[src/rtl/resource_arbiter_mon.sv]
// rtl/resource_arbiter_mon.sv - round-robin resource granter with per-channel protocol monitors
//
// Build option: define ARB_TIMEOUT_EN to bound ownership to MAX_HOLD BUSY cycles
// (forced revoke plus owner monitor fail). Undefined: ownership is unbounded.
//
// Ports:
//   clk          in   rising-edge clock
//   reset        in   asynchronous active-high reset
//   req          in   [N]     per-channel request, held until granted
//   chan_use     in   [N]     per-channel resource-in-use indicator
//   chan_release in   [N]     per-channel release pulse
//   fail_clr     in   synchronous clear of all sticky fail flags
//   grant        out  [N]     one-hot grant, held while the channel owns the resource
//   busy         out  resource owned
//   owner        out  [IDX_W] index of the current or last owner
//   fail         out  [N]     sticky per-channel protocol violation
//   fail_any     out  OR of fail
// The use/release channels carry a chan_ prefix because "use" and "release"
// are reserved words in SystemVerilog.

module resource_arbiter_mon #(
  parameter int N        = 4,
  parameter int IDX_W    = 2,
  parameter int MAX_HOLD = 15
) (
  input  logic             clk,
  input  logic             reset,
  input  logic [N-1:0]     req,
  input  logic [N-1:0]     chan_use,
  input  logic [N-1:0]     chan_release,
  input  logic             fail_clr,
  output logic [N-1:0]     grant,
  output logic             busy,
  output logic [IDX_W-1:0] owner,
  output logic [N-1:0]     fail,
  output logic             fail_any
);

  if (N < 2 || N > 16 || (1 << IDX_W) < N || MAX_HOLD < 1) begin : g_param_check
    $error("resource_arbiter_mon: illegal parameter combination");
  end

  typedef enum logic {A_IDLE, A_BUSY} arb_state_t;
  typedef enum logic [2:0] {M_IDLE, M_WAIT, M_GAP, M_USE, M_FAIL} mon_state_t;

  arb_state_t       state_q, state_d;
  logic [IDX_W-1:0] owner_q, owner_d;
  logic [IDX_W-1:0] ptr_q, ptr_d;
  logic             any_req;
  logic [IDX_W-1:0] sel;
  logic [IDX_W-1:0] cand;
  logic             owner_rel;

  mon_state_t       mon_q [N];
  mon_state_t       mon_d [N];

`ifdef ARB_TIMEOUT_EN
  localparam int CNT_W = $clog2(MAX_HOLD + 1);
  logic [CNT_W-1:0] hold_q, hold_d;
  logic             revoke;
`endif

  // Round-robin pick: scan from ptr+1 and wrap, ending on ptr itself so a
  // lone requester that just released can win again.
  always_comb begin
    any_req = 1'b0;
    sel     = '0;
    cand    = '0;
    for (int k = 1; k <= N; k++) begin
      cand = IDX_W'((int'(ptr_q) + k) % N);
      if (!any_req && req[cand]) begin
        any_req = 1'b1;
        sel     = cand;
      end
    end
  end

  assign owner_rel = chan_release[owner_q];

  always_comb begin
    state_d = state_q;
    owner_d = owner_q;
    ptr_d   = ptr_q;
`ifdef ARB_TIMEOUT_EN
    hold_d  = hold_q;
    revoke  = 1'b0;
`endif
    case (state_q)
      A_IDLE: begin
        if (any_req) begin
          state_d = A_BUSY;
          owner_d = sel;
`ifdef ARB_TIMEOUT_EN
          hold_d  = '0;
`endif
        end
      end
      A_BUSY: begin
        if (owner_rel) begin
          state_d = A_IDLE;
          ptr_d   = owner_q;
        end
`ifdef ARB_TIMEOUT_EN
        // Revoke on the edge where the counter would reach MAX_HOLD.
        else if (hold_q == CNT_W'(MAX_HOLD - 1)) begin
          revoke  = 1'b1;
          state_d = A_IDLE;
          ptr_d   = owner_q;
        end else begin
          hold_d  = hold_q + 1'b1;
        end
`endif
      end
      default: state_d = A_IDLE;
    endcase
  end

  assign busy  = (state_q == A_BUSY);
  assign owner = owner_q;
  assign grant = busy ? (N'(1) << owner_q) : '0;

  // Monitors observe the registered grant; they never feed back into the arbiter.
  always_comb begin
    for (int i = 0; i < N; i++) begin
      mon_d[i] = mon_q[i];
      case (mon_q[i])
        M_IDLE: begin
          if (req[i] && grant[i])       mon_d[i] = M_GAP;
          else if (req[i])              mon_d[i] = M_WAIT;
        end
        M_WAIT: begin
          if (grant[i])                 mon_d[i] = M_GAP;
          else if (!req[i])             mon_d[i] = M_FAIL;
        end
        // One unchecked cycle mirrors the requester's post-grant state.
        M_GAP:                          mon_d[i] = M_USE;
        M_USE: begin
          if (chan_release[i])          mon_d[i] = M_IDLE;
          else if (!chan_use[i])        mon_d[i] = M_FAIL;
        end
        M_FAIL:                         mon_d[i] = M_FAIL;
        default:                        mon_d[i] = M_IDLE;
      endcase
`ifdef ARB_TIMEOUT_EN
      if (revoke && owner_q == IDX_W'(i)) mon_d[i] = M_FAIL;
`endif
      if (fail_clr) mon_d[i] = M_IDLE;
    end
  end

  always_comb begin
    for (int i = 0; i < N; i++) begin
      fail[i] = (mon_q[i] == M_FAIL);
    end
  end

  assign fail_any = |fail;

  always_ff @(posedge clk or posedge reset) begin
    if (reset) begin
      state_q <= A_IDLE;
      owner_q <= '0;
      ptr_q   <= '0;
`ifdef ARB_TIMEOUT_EN
      hold_q  <= '0;
`endif
      for (int i = 0; i < N; i++) begin
        mon_q[i] <= M_IDLE;
      end
    end else begin
      state_q <= state_d;
      owner_q <= owner_d;
      ptr_q   <= ptr_d;
`ifdef ARB_TIMEOUT_EN
      hold_q  <= hold_d;
`endif
      for (int i = 0; i < N; i++) begin
        mon_q[i] <= mon_d[i];
      end
    end
  end

endmodule

[config.mk]
export PLATFORM = ihp-sg13g2
export DESIGN_NAME = resource_arbiter_mon
export DESIGN_NICKNAME = d
export VERILOG_FILES = /design/src/rtl/resource_arbiter_mon.sv
export SDC_FILE = /design/constraint.sdc
export NUM_CORES = 1
export LEC_CHECK = 0
export BUFFER_PORTS_ARGS = -buffer_cell sg13g2_buf_4
export CAP_MARGIN = 20
export CORE_MARGIN = 20
export CORE_UTILIZATION = 45
export DETAILED_ROUTE_END_ITERATION = 10
export GPL_TIMING_DRIVEN = 1
export PLACE_DENSITY = 0.68
export SLEW_MARGIN = 20
export SYNTH_ARGS = -nofsm -noshare
export SYNTH_HDL_FRONTEND = slang
export SYNTH_SLANG_ARGS = --single-unit
[constraint.sdc]
create_clock -name clk -period 0.95 [get_ports clk]
set_clock_uncertainty 0.05 [all_clocks]
set_input_delay 0.095 -clock clk [delete_from_list [all_inputs] [get_ports clk]]
set_output_delay 0.095 -clock clk [all_outputs]
set_load 0.02 [all_outputs]
; Word level (Yosys, flattened, before mapping)
; Index checks and enable logic that the tools add are counted.
[word_totals]
reg_bits = 17
latchBits = 0
ram_bits = 0
mem_bits_ro = 0
out_inout_bits = 12
memories = 0
[classes]
n_addsub = 4
mul = 0
div_mod_pow = 0
magnitude_cmp = 5
n_eq_ne = 28
shift = 1
n_mux = 54
n_bitwise = 1
n_reduce_logical = 21
[ops]
columns = cell, n
row1 = $mux 3, 28
row2 = $pmux 3 s5, 4
row3 = $ne 4x4->1 const B, 12
row4 = $eq 3x2->1 const B, 8
row5 = $lt 2x3->1 const B, 5
row6 = $eq 3x1->1 const B, 4
row7 = $eq 3x3->1 const B, 4
row8 = $logic_not 3->1, 4
row9 = $reduce_and 3->1, 4
row10 = $mux 1, 11
row11 = $bmux 1 s2, 5
row12 = $mux 2, 4
row13 = $logic_and 1x1->1, 7
row14 = $add 2x1->2 const B, 2
row15 = $add 2x2->2 const B, 2
row16 = $mux 4, 1
row17 = $reduce_and 2->1, 2
row18 = $reduce_or 4->1, 1
row19 = $shl 1x2->4 const A, 1
row20 = $logic_not 1->1, 3
row21 = $pmux 1 s2, 1
row22 = $not 1->1, 1

; Depth between registers and ports, before layout
[depth]
depth_word = 15
ltp_mapped = 6
mapped_depth_nobuf = 5

; Worst setup path after synthesis
; OpenSTA, ideal clock, no wires.
[synth_timing]
path_kind = register to register
from = reg owner_q[1], in the netlist owner[1]
to = reg mon_q[1] (netlist name)
setup_time_ps = 123
t_arrival_ps = 807
setup_slack_ps = -30
stages_incl_launch_ff = 7
n_path_buf = 1
synth_period_minus_slack_ps = 980
cell_sequence = dfrbpq_1 > buf_8 > nand3_1 > inv_1 > o21ai_1 > or2_1 > a21oi_1
[synth_via]
elab_chain_cells = 6
elab_cells_between_ends = 10
[synth_lines]
columns = item, line_no
row1 = start: declaration, 47  ; logic [IDX_W-1:0] owner_q, owner_d;
row2 = start signal: assignment, 172  ; owner_q <= owner_d;
row3 = $shl 1x2->4 (*), 120  ; assign grant = busy ? (N'(1) << owner_q) : '0;
row4 = $mux 4 (*), 120
row5 = via grant[3], 32  ; output logic [N-1:0] grant,
row6 = $logic_and 1x1->1, 128  ; if (req[i] && grant[i]) mon_d[i] = M_GAP;
row7 = $mux 3, 128
row8 = $pmux 3 s5, 126  ; case (mon_q[i])
row9 = $mux 3, 147  ; if (fail_clr) mon_d[i] = M_IDLE;
row10 = end signal: indexed assignment, 178  ; mon_q[i] <= mon_d[i];
row11 = end: declaration, 54  ; mon_state_t mon_q [N];
; The timed path passes the listed nets; every way through them passes the cells marked *.
; A chain may end at the register's enable or synchronous reset.

; Worst setup path in the final report
[layout_timing]
from = reg owner_q[0], in the netlist owner[0]
to = reg mon_q[5] (netlist name)
[layout_via]
elab_chain_cells = 6
elab_cells_between_ends = 10
[layout_lines]
columns = item, line_no
row1 = $shl 1x2->4 (*), 120
row2 = $mux 4 (*), 120
row3 = $logic_and 1x1->1, 128
row4 = $mux 3, 128
row5 = $pmux 3 s5, 126
row6 = $mux 3, 147
; Every way passes the cells marked *; elsewhere a longest branch is shown, timed or not.

==> flow_summary.ini <==
[route]
metal4_length_um = 163
via_per_inst = 5.88
wl_um = 4790
wl_per_cell_um = 22.1
wl_metal2_um = 2650
vias = 1277
drtIter0Drc = 97
dr.pass1.iters = 4
post-route-drc-count = 0
ant_nets = 0
topRoutingLayerUsed = Metal4
wl_metal3_um = 1970

[floorplanning]
ioPinCount = 27
coreArea_sq_mm = 0.00401
die_x_um = 107
dieArea_sq_mm = 0.0114
die_h_um = 107
initial_core_util_pct = 50.0
tap-cell-count = 0
num_rows = 16

[timing]
setup-violations-final = 1
post-route-period-util_pct = 101
slew_headroom_pct = 91.1
worst_slack_ps = -7.83
finalHoldWorstSlack_ps = 49.0
worst_pin_slew_ps = 222
finalHoldViolCount = 0
fmax_mhz = 1040
final_max_slew_viol_count = 0
min_period_ps = 958
fanout_violations = 0
rsz0062_at_grt = yes

[cts]
path_clk_slew_ps = 60
htreeDepth = 2
clockBufferDepth = 2
cts_tree = built
numClockSinks = 17
clock_latency_ps = 200
root_buffer = buf_2
numCtsBuffers = 5

[placed_design]
place_area_sq_mm = 0.00244
io_buffer_count = 26
dp_slack_ps = -40.5
place_inst = 179
gp_congestion = 0.510
post-dp-hpwl_um = 3230

[power_and_ir_drop]
pwr-share-seq_pct = 43.9
p_comb_share_pct = 47.5
switching_power_mw = 1.11
power_mw = 3.39
internal_power_mw = 2.28
swShare_pct = 32.8
vdd_drop_max_v = 0.0173
p_clk_share_pct = 8.6
power_density_mw_per_mm2 = 1170
power.leakage_nw = 92.3

[worst_hold_path]
min_path_cells = 3
hp-start = req[0]
hold_path_class = input pin to flip-flop

[global_route]
grt_pass1_wl_um = 7210
grt_usage_pct = 5.90
grt_max_degree = 9
grt_pass1_vias = 1172
antenna_found_initial = 0
grt_overflow = 0

[setup_path]
critPathLaunchType = flip-flop
timing_worst_setup_path_type = flip-flop to flip-flop
worstRegToRegCells = 6
crit_path_max_fanout = 7
required_ps = 970
crit_start = owner[0]
critPathArrivalTime_ps = 970
end_kind = flip-flop
worst_r2r_startpoint = owner[0]

[outcome]
status = finished with violations
violations = negative setup slack

[cells_and_area]
n_antenna_cell = 0
fin_nets = 231
finalInstanceArea_sq_mm = 0.00290
multi_input_area_sq_mm = 0.00113
syn_to_final_growth_pct = 45.0
layout-drive-gt1-share_pct = 36.9
fillers = 180
instances_no_fill = 217
final-seq-area_sq_um = 855

[synth]
synthCells = 142
syn_area_sq_mm = 0.00200
syn_avg_cell_area_sq_um = 14.1
netlist-cell-type-count = 25
ys_warn_count = 1
synth_nets = 157
synth_seq_cells = 17
yosysSeqAreaShare_pct = 41.6

[job]
drv_cap = 0
==> worst max-delay path, stage by stage, from the launching register on <==
cell      delay (ps)
dfrbpq_2         220
nand3b_1         120
buf_4            110
a21oi_2           70
nor3_2            60
buf_1             80
nor4_2           120
==> path summary, 6_finish.rpt <==
check,end,slack [ps]
setup / recovery,mon_q[5],-8
hold / removal,mon_q[9],50
setup reg to reg,mon_q[5],-8
hold reg to reg,mon_q[7],240
max in group asynchronous,mon_q[10],500
min in group asynchronous,mon_q[4],150
==> cell usage after synthesis, drive strengths merged <==
| cell type | instances | area (sq um) |
|---|---|---|
| nor2 | 14 | 105 |
| or2 | 2 | 18.1 |
| nor3 | 17 | 169 |
| inv | 15 | 81.6 |
| mux2 | 5 | 98.0 |
| nor4 | 2 | 32.7 |
| nand2b | 6 | 59.9 |
| buf | 2 | 38.1 |
| dfrbpq | 17 | 833 |
| nor2b | 3 | 27.2 |
| a21oi | 22 | 200 |
| nand2 | 13 | 94.3 |
| o21ai | 10 | 90.7 |
| a21o | 1 | 12.7 |
| nand3b | 3 | 38.1 |
| nand3 | 3 | 27.2 |
| a22oi | 2 | 21.7 |
| or4 | 2 | 29.0 |
| and2 | 3 | 27.2 |
==> layout by cell type, fill, tap and decap left out, types with 3 or more instances in the layout <==
cell,Yosys,routed
nor2_1,13,11
buf_4,1,24
nand3_1,3,3
buf_8,1,4
a21oi_1,22,19
inv_2,0,3
a21oi_2,0,3
buf_1,0,33
nor2_2,1,3
dfrbpq_1,17,5
and2_1,3,3
mux2_2,4,4
nand3b_1,3,3
dfrbpq_2,0,12
buf_2,0,12
nor3_2,2,8
nand2b_1,5,4
o21ai_1,10,10
inv_1,15,14
nand2_1,13,11
nor3_1,15,9
==> per-layer routing <==
| metal | track usage (%) | vias to the layer above |
|---|---|---|
| Metal4 | 0 | 0 |
| Metal2 | 15.8 | 582 |
| Metal1 | - | 652 |
| Metal3 | 8.69 | 43 |
| Metal5 | 0 | - |
==> cell families after synthesis <==
group	Yosys count	synth area share (%)
compound gates	35	16.2
flops	17	41.6
simple gates	68	31.3
mux	5	4.89
buf+inv	17	5.98
==> power by group through the flow <==
stage	registers, mW	clock network [mW]	logic [mW]
final	1.49	0.290	1.61
after global routing	1.51	0.331	1.76
after CTS	1.50	0.293	1.34
after detailed placement	1.49	0	1.18
after global placement	1.48	0	1.18
after floorplan	1.47	0	0.760
==> cell type report <==
type	count	share of cell area, %
inverters	15	3.19
multi-input cells	108	39.0
clock buffers	5	1.56
repair buffers	69	26.2
flip-flops and latches	17	29.4
clock inverters	3	0.562
==> timing repair <==
action	4_1_cts	5_1_grt
endpoints found under the setup margin	13	16
pin swaps	2	7
resized for setup	15	25
setup buffers	9	22
hold buffers	0	1
endpoints found under the hold margin	0	5
==> state kept, by name, indices dropped and copies added, names as in the netlist <==
name   cells
mon_q     12
owner      2
ptr_q      2
busy       1
==> stage by stage <==
step	utilization, %	TNS (ps)
5_1_grt	72.5	-375
6_report	72.5	-7.83
3_3_place_gp	61.0	-31.0
2_1_floorplan	-	0
3_5_place_dp	61.0	-72.2
4_1_cts	65.9	-27.3
No activity file was read; power rests on OpenSTA's default activity.
